<file path="src/rtl/fe_batch_dispatcher.sv">
`default_nettype none
// ============================================================================
// Module      : fe_batch_dispatcher
// Description : Custom-instruction front end for the function-evaluation
//               datapath. Decodes n = CLEAR/GO/READ/STATUS, buffers GO operand
//               pairs in a FIFO, issues them downstream over valid/ready,
//               tracks pairs in flight, and drains the pipeline before
//               READ/CLEAR respond.
// Revision    : 1.0 - initial release
// ----------------------------------------------------------------------------
// Ports
//   clk, rst           clock / synchronous active-low reset
//   clk_en, start, n   command strobe (qualified by clk_en) and command code
//   x_one, x_two       GO operands
//   result, done       command result and one-cycle completion pulse
//   issue_*            FIFO head towards the pipeline (valid/ready)
//   retire, acc_total  pair-retired strobe and accumulated total from stage 4
//   clear_acc          one-cycle pulse zeroing the downstream accumulators
//   busy               command in progress
// Configuration
//   FE_DRAIN_TIMEOUT_EN  when defined, DRAIN gives up after DRAIN_TIMEOUT
//                        cycles, answers qNaN and flushes FIFO/in-flight.
// ============================================================================
module fe_batch_dispatcher #(
    parameter int FLT_DATA_WIDTH = 32,
    parameter int N_WIDTH        = 2,
    parameter int FIFO_DEPTH     = 4,
    parameter int INFLIGHT_MAX   = 8,
    parameter int CNT_WIDTH      = 4,
    parameter int DRAIN_TIMEOUT  = 1023
) (
    input  logic                      clk,
    input  logic                      rst,
    input  logic                      clk_en,
    input  logic                      start,
    input  logic [N_WIDTH-1:0]        n,
    input  logic [FLT_DATA_WIDTH-1:0] x_one,
    input  logic [FLT_DATA_WIDTH-1:0] x_two,
    output logic [FLT_DATA_WIDTH-1:0] result,
    output logic                      done,
    output logic                      issue_valid,
    input  logic                      issue_ready,
    output logic [FLT_DATA_WIDTH-1:0] issue_x_one,
    output logic [FLT_DATA_WIDTH-1:0] issue_x_two,
    input  logic                      retire,
    input  logic [FLT_DATA_WIDTH-1:0] acc_total,
    output logic                      clear_acc,
    output logic                      busy
);

    localparam int PTR_W = $clog2(FIFO_DEPTH);

    localparam logic [1:0] S_IDLE    = 2'd0;
    localparam logic [1:0] S_ENQUEUE = 2'd1;
    localparam logic [1:0] S_DRAIN   = 2'd2;
    localparam logic [1:0] S_RESPOND = 2'd3;

    localparam logic [N_WIDTH-1:0] CMD_CLEAR  = N_WIDTH'(0);
    localparam logic [N_WIDTH-1:0] CMD_GO     = N_WIDTH'(1);
    localparam logic [N_WIDTH-1:0] CMD_READ   = N_WIDTH'(2);
    localparam logic [N_WIDTH-1:0] CMD_STATUS = N_WIDTH'(3);

    logic [1:0]                state_q, state_d;
    logic [FLT_DATA_WIDTH-1:0] result_q;
    logic                      done_q;
    logic                      clear_acc_q;
    logic                      is_clear_q;
    logic [FLT_DATA_WIDTH-1:0] pend_one_q, pend_two_q;

    logic [FLT_DATA_WIDTH-1:0] mem_one_q [FIFO_DEPTH];
    logic [FLT_DATA_WIDTH-1:0] mem_two_q [FIFO_DEPTH];
    logic [PTR_W-1:0]          wr_ptr_q, rd_ptr_q;
    logic [CNT_WIDTH-1:0]      fifo_cnt_q, fifo_cnt_d;
    logic [CNT_WIDTH-1:0]      inflight_q, inflight_d;

    logic                      w_accept, w_full, w_empty, w_push, w_pop;
    logic                      w_ret, w_drained, w_timeout;
    logic [FLT_DATA_WIDTH-1:0] w_push_one, w_push_two;

    assign w_accept  = (state_q == S_IDLE) && start && clk_en;
    assign w_full    = (fifo_cnt_q == CNT_WIDTH'(FIFO_DEPTH));
    assign w_empty   = (fifo_cnt_q == '0);
    assign w_drained = w_empty && (inflight_q == '0);

    // Fullness is judged on the pre-pop count, so a stalled GO always
    // lands one cycle after the pop that frees its slot.
    assign w_push = !w_full && ((state_q == S_ENQUEUE) ||
                                (w_accept && (n == CMD_GO)));
    assign w_push_one = (state_q == S_ENQUEUE) ? pend_one_q : x_one;
    assign w_push_two = (state_q == S_ENQUEUE) ? pend_two_q : x_two;

    assign issue_valid = !w_empty && (inflight_q < CNT_WIDTH'(INFLIGHT_MAX));
    assign issue_x_one = mem_one_q[rd_ptr_q];
    assign issue_x_two = mem_two_q[rd_ptr_q];
    assign w_pop       = issue_valid && issue_ready;
    // A retire with nothing in flight is spurious and dropped.
    assign w_ret       = retire && (inflight_q != '0);

`ifdef FE_DRAIN_TIMEOUT_EN
    localparam int TO_W = $clog2(DRAIN_TIMEOUT + 1);
    localparam logic [TO_W-1:0]           TO_LAST = TO_W'(DRAIN_TIMEOUT - 1);
    localparam logic [FLT_DATA_WIDTH-1:0] QNAN    = FLT_DATA_WIDTH'(32'h7FC0_0000);

    logic [TO_W-1:0] to_cnt_q;

    always_ff @(posedge clk) begin
        if (!rst) begin
            to_cnt_q <= '0;
        end else if (state_q == S_DRAIN) begin
            to_cnt_q <= to_cnt_q + TO_W'(1);
        end else begin
            to_cnt_q <= '0;
        end
    end

    // Fires on the DRAIN_TIMEOUT-th drain cycle unless draining finished.
    assign w_timeout = (state_q == S_DRAIN) && !w_drained && (to_cnt_q == TO_LAST);
`else
    logic w_unused_timeout;
    assign w_unused_timeout = (DRAIN_TIMEOUT > 0);
    assign w_timeout        = 1'b0;
`endif

    always_comb begin
        state_d = state_q;
        case (state_q)
            S_IDLE: begin
                if (w_accept) begin
                    case (n)
                        CMD_GO:              state_d = w_full ? S_ENQUEUE : S_IDLE;
                        CMD_READ, CMD_CLEAR: state_d = S_DRAIN;
                        default:             state_d = S_IDLE;
                    endcase
                end
            end
            S_ENQUEUE: if (!w_full) state_d = S_IDLE;
            S_DRAIN:   if (w_drained || w_timeout) state_d = S_RESPOND;
            default:   state_d = S_IDLE;
        endcase
    end

    always_comb begin
        fifo_cnt_d = fifo_cnt_q;
        if (w_push && !w_pop) begin
            fifo_cnt_d = fifo_cnt_q + CNT_WIDTH'(1);
        end else if (!w_push && w_pop) begin
            fifo_cnt_d = fifo_cnt_q - CNT_WIDTH'(1);
        end
        inflight_d = inflight_q;
        if (w_pop && !w_ret) begin
            inflight_d = inflight_q + CNT_WIDTH'(1);
        end else if (!w_pop && w_ret) begin
            inflight_d = inflight_q - CNT_WIDTH'(1);
        end
    end

    // Command sequencing and the registered result/done/clear_acc outputs.
    always_ff @(posedge clk) begin
        if (!rst) begin
            state_q     <= S_IDLE;
            result_q    <= '0;
            done_q      <= 1'b0;
            clear_acc_q <= 1'b0;
            is_clear_q  <= 1'b0;
            pend_one_q  <= '0;
            pend_two_q  <= '0;
        end else begin
            state_q     <= state_d;
            done_q      <= 1'b0;
            clear_acc_q <= 1'b0;
            case (state_q)
                S_IDLE: begin
                    if (w_accept) begin
                        case (n)
                            CMD_GO: begin
                                if (w_full) begin
                                    pend_one_q <= x_one;
                                    pend_two_q <= x_two;
                                end else begin
                                    done_q   <= 1'b1;
                                    result_q <= '0;
                                end
                            end
                            CMD_STATUS: begin
                                done_q   <= 1'b1;
                                result_q <= FLT_DATA_WIDTH'({fifo_cnt_q, inflight_q});
                            end
                            CMD_READ, CMD_CLEAR: is_clear_q <= (n == CMD_CLEAR);
                            default: ;
                        endcase
                    end
                end
                S_ENQUEUE: begin
                    if (!w_full) begin
                        done_q   <= 1'b1;
                        result_q <= '0;
                    end
                end
                S_DRAIN: begin
                    // done is raised on entry to RESPOND so it is visible
                    // during the RESPOND cycle itself.
                    if (w_drained) begin
                        done_q      <= 1'b1;
                        result_q    <= is_clear_q ? '0 : acc_total;
                        clear_acc_q <= is_clear_q;
                    end
`ifdef FE_DRAIN_TIMEOUT_EN
                    else if (w_timeout) begin
                        done_q   <= 1'b1;
                        result_q <= QNAN;
                    end
`endif
                end
                default: ;
            endcase
        end
    end

    // FIFO pointers and counters keep running independent of clk_en.
    always_ff @(posedge clk) begin
        if (!rst || w_timeout) begin
            wr_ptr_q   <= '0;
            rd_ptr_q   <= '0;
            fifo_cnt_q <= '0;
            inflight_q <= '0;
        end else begin
            if (w_push) wr_ptr_q <= wr_ptr_q + PTR_W'(1);
            if (w_pop)  rd_ptr_q <= rd_ptr_q + PTR_W'(1);
            fifo_cnt_q <= fifo_cnt_d;
            inflight_q <= inflight_d;
        end
    end

    always_ff @(posedge clk) begin
        if (w_push) begin
            mem_one_q[wr_ptr_q] <= w_push_one;
            mem_two_q[wr_ptr_q] <= w_push_two;
        end
    end

    assign result    = result_q;
    assign done      = done_q;
    assign clear_acc = clear_acc_q;
    assign busy      = (state_q != S_IDLE);

endmodule
`default_nettype wire
</file>
<file path="config.mk">
export PLATFORM = asap7
export DESIGN_NAME = fe_batch_dispatcher
export DESIGN_NICKNAME = d
export VERILOG_FILES = /design/src/rtl/fe_batch_dispatcher.sv
export SDC_FILE = /design/constraint.sdc
export NUM_CORES = 1
export LEC_CHECK = 0
export BUFFER_PORTS_ARGS = -buffer_cell BUFx2_ASAP7_75t_R
export CORE_MARGIN = 1
export CORE_UTILIZATION = 55
export CORNER = TC
export CTS_CLUSTER_DIAMETER = 5
export DETAILED_ROUTE_END_ITERATION = 10
export PLACE_DENSITY_LB_ADDON = 0.3
export SETUP_SLACK_MARGIN = 2.0
export SLEW_MARGIN = 20
export SYNTH_ARGS = -nofsm -noshare
export SYNTH_HDL_FRONTEND = slang
export SYNTH_SLANG_ARGS = --single-unit
</file>
<file path="constraint.sdc">
# times in ps, capacitances in fF
create_clock -name clk -period 1160 [get_ports clk]
set_input_delay 58 -clock clk [delete_from_list [all_inputs] [get_ports clk]]
set_output_delay 58 -clock clk [all_outputs]
set_load 0.5 [all_outputs]
</file>
<file path="asap7_excerpts/config.mk">
# Some lines of asap7/config.mk
# A value set with ?= is a default, which the design's own settings replace.
export DONT_USE_CELLS          = *x1p*_ASAP7* *xp*_ASAP7*
export DONT_USE_CELLS          += SDF* ICG*
export IO_PLACER_H             ?= M4
export IO_PLACER_V             ?= M5
export MIN_ROUTING_LAYER       ?= M2
export MIN_CLK_ROUTING_LAYER   ?= M4
export MAX_ROUTING_LAYER       ?= M7
</file>
<file path="asap7_excerpts/tech.lef">
# Some lines of asap7/lef/asap7_tech_1x_201209.lef
LAYER M1
  TYPE ROUTING ;
  DIRECTION VERTICAL ;
  PITCH 0.036 ;
  WIDTH 0.018 ;
END M1
LAYER M2
  TYPE ROUTING ;
  DIRECTION HORIZONTAL ;
  WIDTH 0.018 ;
  PITCH 0.045 0.036 ;
END M2
LAYER M3
  TYPE ROUTING ;
  DIRECTION VERTICAL ;
  PITCH 0.036 ;
  WIDTH 0.018 ;
END M3
LAYER M4
  TYPE ROUTING ;
  DIRECTION HORIZONTAL ;
  PITCH 0.048 ;
  WIDTH 0.024 ;
END M4
LAYER M5
  TYPE ROUTING ;
  DIRECTION VERTICAL ;
  PITCH 0.048 ;
  WIDTH 0.024 ;
END M5
LAYER M6
  TYPE ROUTING ;
  DIRECTION HORIZONTAL ;
  PITCH 0.064 ;
  WIDTH 0.032 ;
END M6
LAYER M7
  TYPE ROUTING ;
  DIRECTION VERTICAL ;
  PITCH 0.064 ;
  WIDTH 0.032 ;
  TYPE ROUTING ;
  DIRECTION VERTICAL ;
END M7
# Some lines of asap7/lef/asap7sc7p5t_28_R_1x_220121a.lef
SITE asap7sc7p5t
  CLASS CORE ;
  SIZE 0.054 BY 0.270 ;
END asap7sc7p5t
</file>
<file path="asap7_excerpts/setRC.tcl">
# Some lines of asap7/setRC.tcl
# kohm/um and fF/um, for estimates until the routed wires are extracted.
set_layer_rc -layer M2 -resistance 4.62311E-02 -capacitance 1.84542E-01
set_layer_rc -layer M3 -resistance 3.63251E-02 -capacitance 1.53955E-01
set_layer_rc -layer M4 -resistance 2.03083E-02 -capacitance 1.89434E-01
set_layer_rc -layer M5 -resistance 1.93005E-02 -capacitance 1.71593E-01
set_layer_rc -layer M6 -resistance 1.18619E-02 -capacitance 1.76146E-01
set_layer_rc -layer M7 -resistance 1.25311E-02 -capacitance 1.47030E-01
set_wire_rc -signal -resistance 3.23151E-02 -capacitance 1.73323E-01
set_wire_rc -clock -resistance 5.13971E-02 -capacitance 1.44549E-01
</file>
<file path="asap7_excerpts/cells.lib">
/* Excerpt of the cell library that the flow read, with its values unchanged. It holds, for a
   selection of cell families, the type with the most instances after synthesis of the first run. It
   also covers part of the worst setup path after layout of the first run. Delay tables are given
   for some arcs of that path. Of an arc's conditions, only those that set its delay on the path are
   kept. Units and nominal conditions, the same in each file, are given once. Everything else is
   left out. */
/* asap7/lib/NLDM/asap7sc7p5t_AO_RVT_TT_nldm_211120.lib.gz */
library (asap7sc7p5t_AO_RVT_TT_nldm_211120) {
  delay_model : table_lookup;
  capacitive_load_unit (1,ff);
  leakage_power_unit : "1pW";
  time_unit : "1ps";
  voltage_unit : "1V";
  input_threshold_pct_fall : 50;
  input_threshold_pct_rise : 50;
  nom_temperature : 25;
  nom_voltage : 0.7;
  output_threshold_pct_fall : 50;
  output_threshold_pct_rise : 50;
  slew_lower_threshold_pct_fall : 10;
  slew_lower_threshold_pct_rise : 10;
  slew_upper_threshold_pct_fall : 90;
  slew_upper_threshold_pct_rise : 90;
  operating_conditions (PVT_0P7V_25C) {
    process : 1;
    temperature : 25;
    voltage : 0.7;
  }
  lu_table_template (delay_template_7x7_x1) {
    variable_1 : input_net_transition;
    variable_2 : total_output_net_capacitance;
  }
  cell (AO21x1_ASAP7_75t_R) {
    area : 0.08748;
    leakage_power () {
      value : 121.333;
    }
    pin (Y) {
      direction : output;
      function : "(A1 * A2) + (B)";
      timing () {
        related_pin : "B";
        timing_sense : positive_unate;
        timing_type : combinational;
        when : "(!A1 * A2)";
        cell_fall (delay_template_7x7_x1) {
          index_1 ("5, 10, 20, 40, 80, 160, 320");
          index_2 ("0.72, 1.44, 2.88, 5.76, 11.52, 23.04, 46.08");
          values ( \
            "20.81, 23.8612, 29.1279, 38.7999, 57.5879, 94.9455, 169.559", \
            "22.0584, 25.1099, 30.3734, 40.0511, 58.8442, 96.2096, 170.819", \
            "24.6174, 27.6486, 32.9208, 42.6057, 61.4042, 98.7667, 173.379", \
            "28.9417, 32.0751, 37.433, 47.1668, 65.987, 103.329, 177.942", \
            "35.149, 38.4277, 43.9538, 53.8348, 72.8262, 110.203, 184.794", \
            "44.1108, 47.6239, 53.3742, 63.4855, 82.4563, 120.003, 194.66", \
            "57.3373, 61.3034, 67.5283, 77.9373, 96.9572, 134.506, 209.271" \
          );
        }
      }
    }
    pin (A1) {
      direction : input;
      capacitance : 0.556025;
    }
    pin (A2) {
      direction : input;
      capacitance : 0.57002;
    }
    pin (B) {
      direction : input;
      capacitance : 0.570737;
    }
  }
}
/* asap7/lib/NLDM/asap7sc7p5t_INVBUF_RVT_TT_nldm_220122.lib.gz */
library (asap7sc7p5t_INVBUF_RVT_TT_nldm_211120) {
  cell (INVx1_ASAP7_75t_R) {
    area : 0.04374;
    leakage_power () {
      value : 51.1588;
    }
    pin (Y) {
      direction : output;
      function : "!A";
    }
    pin (A) {
      direction : input;
      capacitance : 0.619928;
    }
  }
}
/* asap7/lib/NLDM/asap7sc7p5t_OA_RVT_TT_nldm_211120.lib.gz */
library (asap7sc7p5t_OA_RVT_TT_nldm_211120) {
  lu_table_template (delay_template_7x7_x1) {
    variable_1 : input_net_transition;
    variable_2 : total_output_net_capacitance;
  }
  cell (OA211x2_ASAP7_75t_R) {
    area : 0.11664;
    pin (Y) {
      direction : output;
      function : "(A1 * B * C) + (A2 * B * C)";
      timing () {
        related_pin : "B";
        timing_sense : positive_unate;
        timing_type : combinational;
        when : "(A1 * A2 * C)";
        cell_fall (delay_template_7x7_x1) {
          index_1 ("5, 10, 20, 40, 80, 160, 320");
          index_2 ("1.44, 2.88, 5.76, 11.52, 23.04, 46.08, 92.16");
          values ( \
            "35.09, 39.0991, 45.5272, 56.2338, 75.6081, 113.393, 188.486", \
            "36.8354, 40.8781, 47.2683, 57.9714, 77.4708, 115.231, 190.341", \
            "40.1358, 44.159, 50.5925, 61.3056, 80.8182, 118.601, 193.693", \
            "47.7278, 51.6978, 58.1822, 68.9126, 88.4301, 126.244, 201.343", \
            "61.6576, 65.7377, 72.195, 82.9658, 102.491, 140.269, 215.308", \
            "82.877, 87.5061, 94.5731, 105.796, 125.486, 163.275, 238.28", \
            "113.474, 118.779, 126.622, 138.773, 158.961, 196.839, 271.905" \
          );
        }
      }
    }
    pin (A1) {
      direction : input;
      capacitance : 0.488092;
    }
    pin (A2) {
      direction : input;
      capacitance : 0.516908;
    }
    pin (B) {
      direction : input;
      capacitance : 0.393812;
    }
    pin (C) {
      direction : input;
      capacitance : 0.404454;
    }
  }
}
/* asap7/lib/NLDM/asap7sc7p5t_SEQ_RVT_TT_nldm_220123.lib */
library (asap7sc7p5t_SEQ_RVT_TT_nldm_220123) {
  lu_table_template (delay_template_7x7) {
    variable_1 : input_net_transition;
    variable_2 : total_output_net_capacitance;
  }
  cell (DFFHQNx1_ASAP7_75t_R) {
    area : 0.2916;
    leakage_power () {
      value : 229.737;
    }
    pin (QN) {
      direction : output;
      function : "IQN";
    }
    pin (CLK) {
      direction : input;
      capacitance : 0.474736;
    }
    pin (D) {
      direction : input;
      capacitance : 0.558822;
    }
    ff (IQN,IQNN) {
      clocked_on : "CLK";
      next_state : "!D";
    }
  }
  cell (DFFHQNx3_ASAP7_75t_R) {
    area : 0.32076;
    pin (QN) {
      direction : output;
      function : "IQN";
      timing () {
        related_pin : "CLK";
        timing_sense : non_unate;
        timing_type : rising_edge;
        cell_rise (delay_template_7x7) {
          index_1 ("5, 10, 20, 40, 80, 160, 320");
          index_2 ("1.44, 2.88, 5.76, 11.52, 23.04, 46.08, 92.16");
          values ( \
            "59.8873, 64.6211, 72.0608, 83.813, 102.508, 135.137, 196.865", \
            "61.6532, 66.4006, 73.8326, 85.5842, 104.279, 136.909, 198.635", \
            "64.8877, 69.6204, 77.0679, 88.8184, 107.512, 140.142, 201.869", \
            "70.3341, 75.0656, 82.5068, 94.2572, 112.953, 145.583, 207.311", \
            "77.8996, 82.6505, 90.0992, 101.849, 120.545, 153.174, 214.9", \
            "88.1028, 92.8398, 100.285, 112.042, 130.728, 163.322, 225.102", \
            "101.529, 106.282, 113.71, 125.479, 144.177, 176.794, 238.524" \
          );
        }
      }
    }
    pin (CLK) {
      direction : input;
      capacitance : 0.475262;
    }
    pin (D) {
      direction : input;
      capacitance : 0.55868;
    }
    ff (IQN,IQNN) {
      clocked_on : "CLK";
      next_state : "!D";
    }
  }
}
/* asap7/lib/NLDM/asap7sc7p5t_SIMPLE_RVT_TT_nldm_211120.lib.gz */
library (asap7sc7p5t_SIMPLE_RVT_TT_nldm_211120) {
  cell (NAND2x1_ASAP7_75t_R) {
    area : 0.08748;
    leakage_power () {
      value : 91.2355;
    }
    pin (Y) {
      direction : output;
      function : "(!A) + (!B)";
    }
    pin (A) {
      direction : input;
      capacitance : 0.990183;
    }
    pin (B) {
      direction : input;
      capacitance : 0.990331;
    }
  }
  cell (NOR2x1_ASAP7_75t_R) {
    area : 0.08748;
    leakage_power () {
      value : 82.0628;
    }
    pin (Y) {
      direction : output;
      function : "(!A * !B)";
    }
    pin (A) {
      direction : input;
      capacitance : 1.00136;
    }
    pin (B) {
      direction : input;
      capacitance : 1.01718;
    }
  }
}
</file>
Word-level counts from Yosys, hierarchy flattened
Memory sizes are Yosys's and may differ from the RTL's. A register that Yosys moved wholly into a read port is not among the register bits. Index checks and enable logic that the tools add are counted.

Memory bits (writable): 256. Memories: 2. Word-level logic and storage cells: 92. Input port bits: 104. Output and inout bits: 100. Register bits: 113.

Eq/ne operators: 10. Magnitude comparators: 1. Add/sub/neg operators: 6. Reduce and logical (&&, ||, !) cells: 33. Muxes and demuxes: 29.

Memories: mem_one_q (depth 4, bits a word 32, read ports 1, clocked after Yosys merged registers in 1, write ports 1, RTL line 70) `logic [FLT_DATA_WIDTH-1:0] mem_one_q [FIFO_DEPTH];`; mem_two_q (depth 4, bits a word 32, read ports 1, clocked after Yosys merged registers in 1, write ports 1, RTL line 71) `logic [FLT_DATA_WIDTH-1:0] mem_two_q [FIFO_DEPTH];`.

Operator list (number): 32-bit two-way mux (6); 32-bit case mux with 3 select lines (1); 32-bit case mux with 2 select lines (1); 4-bit two-way mux (4); 2-bit two-way mux (7); 1-bit logical AND (12); 3-bit AND reduction (3); 4-bit by 1-bit adder with 4-bit output, second input constant (2); 4-bit zero test (2); 4-bit AND reduction (2); 4-bit by 1-bit subtractor with 4-bit output, second input constant (2); 2-bit == test, second input constant (3); 1-bit two-way mux (6); 2-bit inequality test, second input constant (3); 2-bit case mux with 3 select lines (1); 2-bit nonzero test (3); 1-bit zero test (5); 2-bit by 1-bit adder with 2-bit output, second input constant (2); 2-bit by 1-bit == test with 1-bit output, second input constant (2); 4-bit by 3-bit == test with 1-bit output, second input constant (1); 2-bit zero test (2); 4-bit less-than comparator, second input constant (1); 2-bit case mux with 2 select lines (1); 4-bit nonzero test (1); 6 further kinds (6).

Logic depth before layout (Yosys ltp)
Gate-level depths: netlist of the first run.

Depth in word-level cells: 10. Depth in mapped cells: 11. Gate-level depth less buffers: 9.

Least setup slack after synthesis of the first run
No wires, ideal clock.

Path type: reg2reg. Start: register fifo_cnt_q[2]. End: register inflight_q[3]. Stages on the path, launching flop included: 12. Arrival: 362.9 ps. Buffers on the path: 3. Required time: 1142.1 ps. Path slack: 779.2 ps. Library setup time: 17.9 ps. Clock period less this slack: 380.8 ps. Path through: DFFHQNx1 AND4x1 BUFx6f OR2x4 BUFx2 OR2x2 BUFx2 MAJx2 FAx1 AND4x1 AO21x1 OA21x2.

Cells in the longest elaborated chain, start to end: 7. Elaborated cells on any way between the ends: 9. Classes of those cells: 1 x mux; 8 x reduce/logical.

RTL lines: start: declaration (RTL line 73) `logic [CNT_WIDTH-1:0] fifo_cnt_q, fifo_cnt_d;`; start signal: assignment (RTL line 229) `fifo_cnt_q <= fifo_cnt_d;`; 4-bit zero test (*) (RTL line 82) `assign w_empty = (fifo_cnt_q == '0);`; 1-bit zero test (*) (RTL line 92) `assign issue_valid = !w_empty && (inflight_q < CNT_WIDTH'(INFLIGHT_MAX));`; 1-bit logical AND (*) (RTL line 92); 1-bit logical AND (*) (RTL line 95) `assign w_pop = issue_valid && issue_ready;`; 1-bit zero test (RTL line 152) `end else if (!w_pop && w_ret) begin`; 1-bit logical AND (RTL line 152); 2-bit nonzero test (no line); end signal: assignment (RTL line 230) `inflight_q <= inflight_d;`; end: declaration (RTL line 74) `logic [CNT_WIDTH-1:0] inflight_q, inflight_d;`.

Every way passes the cells marked *; elsewhere a longest branch is shown, timed or not. A chain may end at the register's enable or synchronous reset.

The excerpt's cells in the synthesized netlist of the first run
Cells by type: AO21x1 (number 460, area of all instances 40.241 um^2); NOR2x1 (number 391, area of all instances 34.205 um^2); DFFHQNx1 (number 371, area of all instances 108.184 um^2); INVx1 (number 182, area of all instances 7.961 um^2); NAND2x1 (number 138, area of all instances 12.072 um^2); OA211x2 (number 131, area of all instances 15.280 um^2); other types (33) (number 263, area of all instances 25.413 um^2); total (number 1936, area of all instances 243.355 um^2).

Worst setup path after layout of the first run, arc by arc
Loads are pin plus wire capacitance. Wire resistance can move a delay away from a plain table lookup.

Path type: reg2out. Clock arrival at the launching flip-flop: 103.5 ps.

Arc by arc: DFFHQNx3 (arc CLK to QN, transitions rise to rise, input wire delay 0.0 ps, slew at the input 15.5 ps, load 56.92 fF, cell delay 139.7 ps); BUFx10 (arc A to Y, transitions rise to rise, input wire delay 30.8 ps, slew at the input 219.8 ps, load 133.94 fF, cell delay 87.7 ps); BUFx3 (arc A to Y, transitions rise to rise, input wire delay 46.0 ps, slew at the input 202.3 ps, load 39.39 fF, cell delay 92.7 ps); NAND2x1 (arc B to Y, transitions rise to fall, input wire delay 11.5 ps, slew at the input 135.0 ps, load 0.47 fF, cell delay 15.9 ps); OA211x2 (arc B to Y, transitions fall to fall, input wire delay 0.0 ps, slew at the input 24.3 ps, load 0.64 fF, cell delay 39.5 ps); AO21x1 (arc B to Y, transitions fall to fall, input wire delay 0.0 ps, slew at the input 19.1 ps, load 0.90 fF, cell delay 25.1 ps); BUFx2 (arc A to Y, transitions fall to fall, input wire delay 0.1 ps, slew at the input 14.3 ps, load 0.66 fF, cell delay 20.1 ps).

Arrival: 612.8 ps. Required time: 1102.0 ps. Path slack: 489.2 ps.

==> impl_metrics.toml, run 1 <==
[sta]
fin_crit_ps = 670.8
setup_repair_after_global_routing_missed_its_margin = "false"
setup_viol = 0
totalNegativeSetupSlack_ps = 0
fin_skew_ps = 7.467
tightest_slew_ps = 272.2
final.period_utilization_pct = 57.83
fmax_mhz = 1491
timing.max_slew.rel_slack_pct = 14.95
report.final.hold_viol_count = 0
finalMaxSlewViolations = 0

[run]
max_cap_viols = 0

[place]
dp_hpwl_mm = 2.797
portBuffers = 203
dp_cells = 2158
dpl-instance-area_um2 = 252.8
globalplace.congestion = 0.5564

[layout]
post_layout_nonfiller_instances = 2453
final_net_count = 2364
final_layout_size_suffix_gt1_share_pct = 30.58
multi_input_comb_area_um2 = 115.6
antenna-diode-count = 0
regArea_um2 = 108.2
layout_common_cells = "AO21x1 (460), BUFx2 (410), NOR2x1 (391)"
final_cell_area_um2 = 284.7
nFillCells = 2183
most_common_cell_after_layout_fill_and_taps_aside = "AO21x1"
areaGrowthSynthToFinish_pct = 16.97

[synthesis]
synth.distinct_cells = 39
synth-main-ff-cell = "DFFHQNx1"
postSynthRegisterBits = 371
async_reset_ff_share_pct = 0
synth_area_um2 = 243.4
syn_avg_cell_area_um2 = 0.1257
seq_area_frac_synth_pct = 44.46
postSynthCellCount = 1936
synth-warning-count = 1
synthesis.nets = 2042

[status]
status = "complete, no violations"

[global_routing]
grt_usage_pct = 10.59
gr-total-overflow = 0
first_global_vias = 16070
first_pass_grt_wire_length_mm = 7.610
grt_max_degree = 150

[floorplan]
core.rowCount = 77
fp.dieW_um = 23.03
dieArea_um2 = 530.6
floorplan.initialDensity_pct = 55.72
placeable_core_region_um2 = 436.7
die_y_extent_um = 23.03
top_level_ports = 204

[critical_path]
worst_ep_required_time_ps = 1102
crit_path_start_kind = "flop"
setup.worst_path.end_class = "output pin"
critical_path.reg2reg.startpoint = "state_q[0]"
worstRegToRegCells = 6
worst-r2r-setup-slack_ps = 681
crit_type = "reg -> out"
critical_path_peak_fanout = 149
crit_arrival_ps = 613

[routing]
ant_nets = 0
detail_route.drc_violations = 0
post_drt_via_cell_ratio = 7.041
starting_drc_count_in_detailed_routing = 394
routed-via-count = 17270
detail_route.first_pass.iterations = 4
postRouteWirelength_mm = 4.780
routedWlPerCell_um = 1.949

[clock_tree]
clk_root_buffer_cell = "BUFx4"
cts_inserted_buffers = 50
tritoncts = "built"
htree_levels = 2
clkSlewWorstSetupHoldPaths_ps = 16
tritoncts_num_sinks = 371
cts.path.max_buffers = 3
clock_latency_ps = 104

[power_and_ir_drop]
leakagePower_nw = 257.9
peakVddDrop_mv = 2.239
finalPower_mw = 1.488
p_per_area_mw_per_mm2 = 5227

[worst_hold_path]
worstHoldStart = "acc_total[27]"
holdPathStages = 4
hold_path.class = "in -> reg"
[worst paths after layout]
check | endpoint
worst min-delay path | result[27]
worst min register to register | result[12]
worst max-delay path | issue_x_one[24]
worst max register to register | pend_one_q[0]
[logic make-up after synthesis]
logic type / count (synthesis) / synth area share (%)
AOI/OAI and AO/OA: 656 / 26.22
and+or+nand+nor: 572 / 20.80
DFF: 371 / 44.46
buffers and inverters: 330 / 8.040
xor gates and xnor gates: 4 / 0.2636
adders and majority gates: 3 / 0.2217
[cell usage after synthesis, types with 3 or more instances]
cell type    n  area share [%]
OA21x2      20            0.84
BUFx3       21            0.75
OA211x2    131             6.3
INVx1      182             3.3
DFFHQNx1   371              44
AOI21x1      3            0.14
OR3x1        6            0.22
AO32x2       9            0.49
AND4x1       7            0.29
XNOR2x2      4            0.26
AO32x1      15            0.72
NAND2x1    138             5.0
NOR2x1     391              14
AO31x2       3            0.29
AO21x1     460              17
AO22x1       8            0.43
AND2x2      11            0.40
AND3x1       6            0.22
BUFx2      122             3.7
[layout make-up]
class,instances,area share [%]
Tap cell,154,1.578
Clock inverter,9,0.3688
Multi-Input combinational cell,1235,40.61
Inverter,183,2.832
Clock buffer,84,5.025
Sequential cell,371,38.02
Timing Repair Buffer,417,11.57
[metal layers]
metal | wire length [um] | up-vias | part of all wire (%) | global-route usage (%)
M7 | 0 | - | 0 | 0
M6 | 0 | 0 | 0 | 0
M5 | 146 | 2 | 3.1 | 2.799
M4 | 460 | 173 | 9.6 | 3.559
M3 | 2283 | 909 | 48 | 20.93
M2 | 1890 | 9135 | 40 | 24.58
M1 | - | 7052 | - | -
[where the power goes]
part	total, mW	leakage (nW)	internal, mW	switching, mW
registers	0.605	82.0	0.535	0.0698
clock network	0.389	20.7	0.241	0.148
logic	0.493	155	0.288	0.205
[per-stage QoR]
step	hold WS, ps	util, %	worst slack (ps)
floorplan	64.28	-	779.2
global placement	66.73	57.88	643.0
detailed placement	67.30	57.88	634.9
CTS	0.02122	64.16	519.0
global route	-0.5595	65.18	463.4
finish	9.500	65.18	489.2
[worst max-delay path, stage by stage, from the launching register on]
cell and delay (ps):
DFFHQNx3 140, BUFx10 88, BUFx3 93, NAND2x1 16, OA211x2 40, AO21x1 25
BUFx2 20
[state kept, by name (all words and copies together) (netlist names), named ones only]
register    count
inflight_q      4
state_q         2
wr_ptr_q        2
rd_ptr_q        2
result         32
pend_one_q     32
mem_two_q     128
pend_two_q     32
clear_acc       1
is_clear_q      1
mem_one_q     128
fifo_cnt_q      4
done            1
[timing repair]
action | CTS | global route
hold buffers | 166 | 31
setup buffers | 0 | 0
hold endpoints to repair | 183 | 31
gates resized for setup | 0 | 0
Note: power is estimated with default switching activity, not from simulation.
==> run 2, diff against run 1 <==
==> constraint.sdc (replaced) <==
# times in ps, capacitances in fF
create_clock -name clk -period 650 [get_ports clk]
set_input_delay 32.5 -clock clk [delete_from_list [all_inputs] [get_ports clk]]
set_output_delay 32.5 -clock clk [all_outputs]
set_load 0.5 [all_outputs]
==> run 2 against run 1 <==
Effect of this change:
- cell area up 2.2%
- global-route usage increased by 0.83 points
- flip-flop and latch count unchanged
- register-to-register slack worse by 440 ps
- total power up 72%
- hold slack worse by 0.43 ps
- wire length up 6.8%
- clock power increased by 53%
- sequential share of layout area shrank 0.81 points
- largest power group unchanged
==> impl_metrics.toml, run 2 (synthesized netlist as in run 1, its figures left out) <==
[status]
status = "complete, no violations"

[place]
preCtsSetupSlack_ps = 267.0
dp_hpwl_mm = 2.730
portBuffers = 203
dp_cells = 2160
globalplace.congestion = 0.5566

[worst_hold_path]
hold-path-endpoint = "mem_two_q[0][4]"
worstHoldStart = "x_two[4]"
holdPathStages = 5
hold_path.class = "in -> reg"

[global_routing]
grt_max_degree = 129
grt_usage_pct = 11.42
first_global_vias = 16900
gr-total-overflow = 0
first_pass_grt_wire_length_mm = 8.101

[critical_path]
worst-r2r-setup-slack_ps = 238
crit_path_cell_trace = "BUFx10 > OA211x2 > AO21x1 > BUFx2"
cpMaxStageDelayCell = "DFFHQNx3"
worst_ep_required_time_ps = 618
crit_path_start_kind = "flop"
crit_arrival_ps = 527
critical_path.max_stage_delay_ps = 137
worstReg2RegEnd = "mem_one_q[3][9]"
crit_type = "reg -> out"
critical_path_peak_fanout = 85
setup.worst_path.end_class = "output pin"
critical_path.reg2reg.startpoint = "state_q[0]"
worstRegToRegCells = 6

[floorplan]
top_level_ports = 204
die_y_extent_um = 23.03
floorplan.initialDensity_pct = 55.72
core.rowCount = 77
dieArea_um2 = 530.6
placeable_core_region_um2 = 436.7
fp.dieW_um = 23.03

[routing]
starting_drc_count_in_detailed_routing = 382
postRouteWirelength_mm = 5.105
detail_route.first_pass.iterations = 4
detail_route.drc_violations = 0
ant_nets = 0
post_drt_via_cell_ratio = 7.049
routed-via-count = 18200
routedWlPerCell_um = 1.977

[power_and_ir_drop]
peakVddDrop_mv = 3.573
p_per_area_mw_per_mm2 = 8821
leakagePower_nw = 267.4
finalPower_mw = 2.566

[layout]
final_layout_size_suffix_gt1_share_pct = 34.27
reg_top3 = "mem_one_q: 128 flops, mem_two_q: 128 flops"
post_layout_nonfiller_instances = 2582
most_common_cell_after_layout_fill_and_taps_aside = "BUFx2"
final_net_count = 2503
antenna-diode-count = 0
areaGrowthSynthToFinish_pct = 19.53
layout_common_cells = "BUFx2 (551), AO21x1 (460), NOR2x1 (391)"

[sta]
report.final.hold_viol_count = 0
fmax_mhz = 1787
final.setup.worst_slack_ps = 90.37
finalMaxSlewViolations = 0
fin_crit_ps = 559.6
fin_skew_ps = 9.417
tightest_slew_ps = 280.3
timing.hold.ws_ps = 9.069
timing.max_slew.rel_slack_pct = 12.41
setup_repair_after_global_routing_missed_its_margin = "false"
setup_viol = 0
totalNegativeSetupSlack_ps = 0
final.period_utilization_pct = 86.10

[clock_tree]
tritoncts_num_sinks = 371
htree_levels = 2
tritoncts = "built"
post-cts-setup-buffers = 0
clkSlewWorstSetupHoldPaths_ps = 17
cts_inserted_buffers = 49
cts_hold_buffers = 336
cts.path.max_buffers = 3
cts-resized-gates = 0
clk_root_buffer_cell = "BUFx4"
clock_latency_ps = 107

[run]
max_cap_viols = 0
run 2: power by group:
part	switching (mW)	total [mW]	internal, mW
registers	0.124	1.08	0.956
logic	0.372	0.891	0.519
clock network	0.255	0.596	0.340
total	0.751	2.57	1.81
run 2: critical path, delay by kind of cell (launching register included):
family | cells | cell delay (ps)
buffers and inverters | 2 | 89
AOI/OAI and AO/OA | 2 | 102
DFF | 1 | 137
run 2: area by class of cell:
type	instances	area (um^2)
timing repair buffer	557	42.18
tap	154	4.491
clock buffer	74	11.59
inverter	183	8.063
multi-input combinational	1235	115.6
clock inverter	8	0.7290
sequential	371	108.2
fill	2150	145.8
run 2: how the worst max path moves through the flow:
stage | slack [ps] | from | endpoint
3_5_place_dp | 267 | fifo_cnt_q[2] | fifo_cnt_q[2]
6_report | 90 | flop | issue_x_two[16]
3_3_place_gp | 270 | fifo_cnt_q[2] | fifo_cnt_q[2]
4_1_cts | 158 | flop | issue_x_two[31]
2_1_floorplan | 269 | fifo_cnt_q[2] | inflight_q[3]
5_1_grt | 132 | flop | issue_x_one[8]
run 2: per-layer routing:
metal	global-route usage, %	share of wire [%]	routed length (um)	up-vias
M1	-	-	-	7320
M2	25.35	37	1890	9617
M3	23.57	49	2509	1062
M4	3.945	11	537	201
M5	2.799	3.3	168	0
M6	0	0	0	0
M7	0	0	0	-
run 2: through the flow:
| step | utilization (%) | cell area, um^2 |
|---|---|---|
| after floorplan | - | 243.4 |
| after global placement | 57.97 | 253.2 |
| after detailed placement | 57.97 | 253.2 |
| after CTS | 66.40 | 290.0 |
| after global routing | 66.61 | 290.9 |
| final | 66.61 | 290.9 |
==> run 3, diff against run 2 <==
--- a/config.mk
+++ b/config.mk
@@ -9,9 +9,11 @@
 export CORE_MARGIN = 1
 export CORE_UTILIZATION = 55
 export CORNER = TC
+export CTS_BUF_LIST = BUFx8_ASAP7_75t_R
 export CTS_CLUSTER_DIAMETER = 5
 export DETAILED_ROUTE_END_ITERATION = 10
 export PLACE_DENSITY_LB_ADDON = 0.3
+export REMOVE_ABC_BUFFERS = 1
 export SETUP_SLACK_MARGIN = 2.0
 export SLEW_MARGIN = 20
 export SYNTH_ARGS = -nofsm -noshare
==> run 3 against run 2 <==
Effect of this change:
- largest cell class unchanged
- sequential power is essentially flat
- largest power group unchanged
- fmax grew 15%
- total power shrank 1.2%
- first-iteration DRC count grew 2.6%
- register-to-register slack gained 8 ps
- wire length shrank 6.3%
- critical endpoint is now issue_x_two[15]
- combinational power shrank 1%
- clock power shrank 3.5%
- die area is the same
- hold slack lost 2.7 ps
==> impl_metrics.toml, run 3 (synthesized netlist as in run 1, its figures left out) <==
[status]
status = "complete, no violations"

[place]
globalplace.congestion = 0.5654
dp_hpwl_mm = 2.760
portBuffers = 203
dpl-instance-area_um2 = 253.3
preCtsSetupSlack_ps = 264.0

[clock_tree]
clk_root_buffer_cell = "BUFx8"
cts-resized-gates = 0
cts.path.max_buffers = 3
cts_inserted_buffers = 50
tritoncts_num_sinks = 371
clock_latency_ps = 86
htree_levels = 2
tritoncts = "built"
clkSlewWorstSetupHoldPaths_ps = 15

[routing]
post_drt_via_cell_ratio = 7.029
routed-via-count = 17360
total_length_of_routed_m4_wires_um = 481
routed-wl-m3_mm = 2.267
postRouteWirelength_mm = 4.782
detail_route.drc_violations = 0
ant_nets = 0
routedWlPerCell_um = 1.937
drt-m2-wl_mm = 1.888
starting_drc_count_in_detailed_routing = 392
detail_route.first_pass.iterations = 4

[sta]
fmax_mhz = 2051
finalMaxSlewViolations = 0
setup_viol = 0
final.setup.worst_slack_ps = 162.5
setup_repair_after_global_routing_missed_its_margin = "false"
report.final.hold_viol_count = 0
tightest_slew_ps = 231.4
fin_skew_ps = 5.987
timing.max_slew.rel_slack_pct = 27.69
fin_crit_ps = 487.5
final.period_utilization_pct = 75.00

[layout]
areaGrowthSynthToFinish_pct = 15.79
regArea_um2 = 108.2
reg_top3 = "mem_one_q: 128 flops, mem_two_q: 128 flops"
antenna-diode-count = 0
multi_input_comb_area_um2 = 115.6
layout_common_cells = "AO21x1 (460), BUFx2 (416), NOR2x1 (391)"
final_net_count = 2383
final_cell_area_um2 = 281.8
nFillCells = 2181
final_layout_size_suffix_gt1_share_pct = 30.50
most_common_cell_after_layout_fill_and_taps_aside = "AO21x1"

[global_routing]
globalRoutem4Util_pct = 3.238
grt_busiest_layer = "M2"
gr-total-overflow = 0
grt_max_degree = 130
first_pass_grt_wire_length_mm = 7.717
first_global_vias = 16250
m2_use_gr_pct = 24.96
m3_usage_pct = 21.81
grt_usage_pct = 10.79

[critical_path]
critical_path.max_stage_delay_ps = 134
cpMaxStageDelayCell = "DFFHQNx3"
crit_type = "reg -> out"
worst_ep_required_time_ps = 618
setup.worst_path.end_class = "output pin"
crit_path_start_kind = "flop"
worst-r2r-setup-slack_ps = 246
crit_path_cell_trace = "BUFx6f > OA211x2 > AO21x1 > BUFx2"
worstRegToRegCells = 6
critical_path.reg2reg.startpoint = "state_q[0]"
worstReg2RegEnd = "mem_two_q[1][8]"
critical_path_peak_fanout = 85
crit_arrival_ps = 455

[floorplan]
placeable_core_region_um2 = 436.7
floorplan.initialDensity_pct = 55.72
core.rowCount = 77
fp.dieW_um = 23.03
dieArea_um2 = 530.6
die_y_extent_um = 23.03
top_level_ports = 204

[power_and_ir_drop]
leakagePower_nw = 251.8
p_per_area_mw_per_mm2 = 8995
peakVddDrop_mv = 4.157

[worst_hold_path]
holdPathStages = 4
hold-path-endpoint = "result[7]"
worstHoldStart = "acc_total[7]"
hold_path.class = "in -> reg"

[run]
max_cap_viols = 0
-- run 3: critical path, delay by kind of cell (launching register included) --
| family | cells | cell delay (ps) |
|---|---|---|
| flops | 1 | 134 |
| compound gates | 2 | 94 |
| buf+inv | 2 | 86 |
-- run 3: report_power, final --
part           switching [mW]  internal, mW  leakage [nW]  total (mW)
Clock                   0.259         0.316          15.8       0.575
Combinational           0.368         0.512           154       0.881
Sequential              0.123         0.956          82.0        1.08
Total                   0.751          1.78           252        2.53
-- run 3: layout make-up --
type	instances	area share, %
flip-flops and latches	371	38.41
clock inverters	32	0.7968
well taps	154	1.594
inverters	183	2.861
clock buffers	58	3.601
repair buffers	436	11.71
multi-input cells	1235	41.03
-- run 3: metal layers --
layer,part of all wire (%),vias to the layer above
M2,39,9198
M3,47,918
M6,0,0
M1,-,7087
M5,3.0,0
M4,10,152
M7,0,-
-- run 3: what timing repair did --
action	in CTS	in global routing
setup buffers	0	0
hold buffers	211	2
endpoints found under the hold margin	351	2
-- run 3: stage by stage --
stage / TNS (ps) / hold WS (ps) / util (%) / total power [mW] / std cells
floorplan: -31936 / 34.35 / - / 1.792 / 1789
global placement: 0 / 56.03 / 58.00 / 1.952 / 2164
detailed placement: 0 / 56.47 / 58.00 / 1.962 / 2164
CTS: 0 / 0.4115 / 64.36 / 2.546 / 2465
global route: 0 / 0.1826 / 64.52 / 2.625 / 2469
finish: 0 / 6.396 / 64.52 / 2.535 / 2469
-- run 3: worst max-delay path by stage --
stage,start,end,slack [ps]
after floorplan,flop,issue_x_one[0],-405
after global placement,fifo_cnt_q[2],fifo_cnt_q[2],272
after detailed placement,state_q[0],mem_two_q[1][8],264
after CTS,flop,issue_x_two[29],184
after global routing,flop,issue_x_two[8],155
final,flop,issue_x_two[15],162
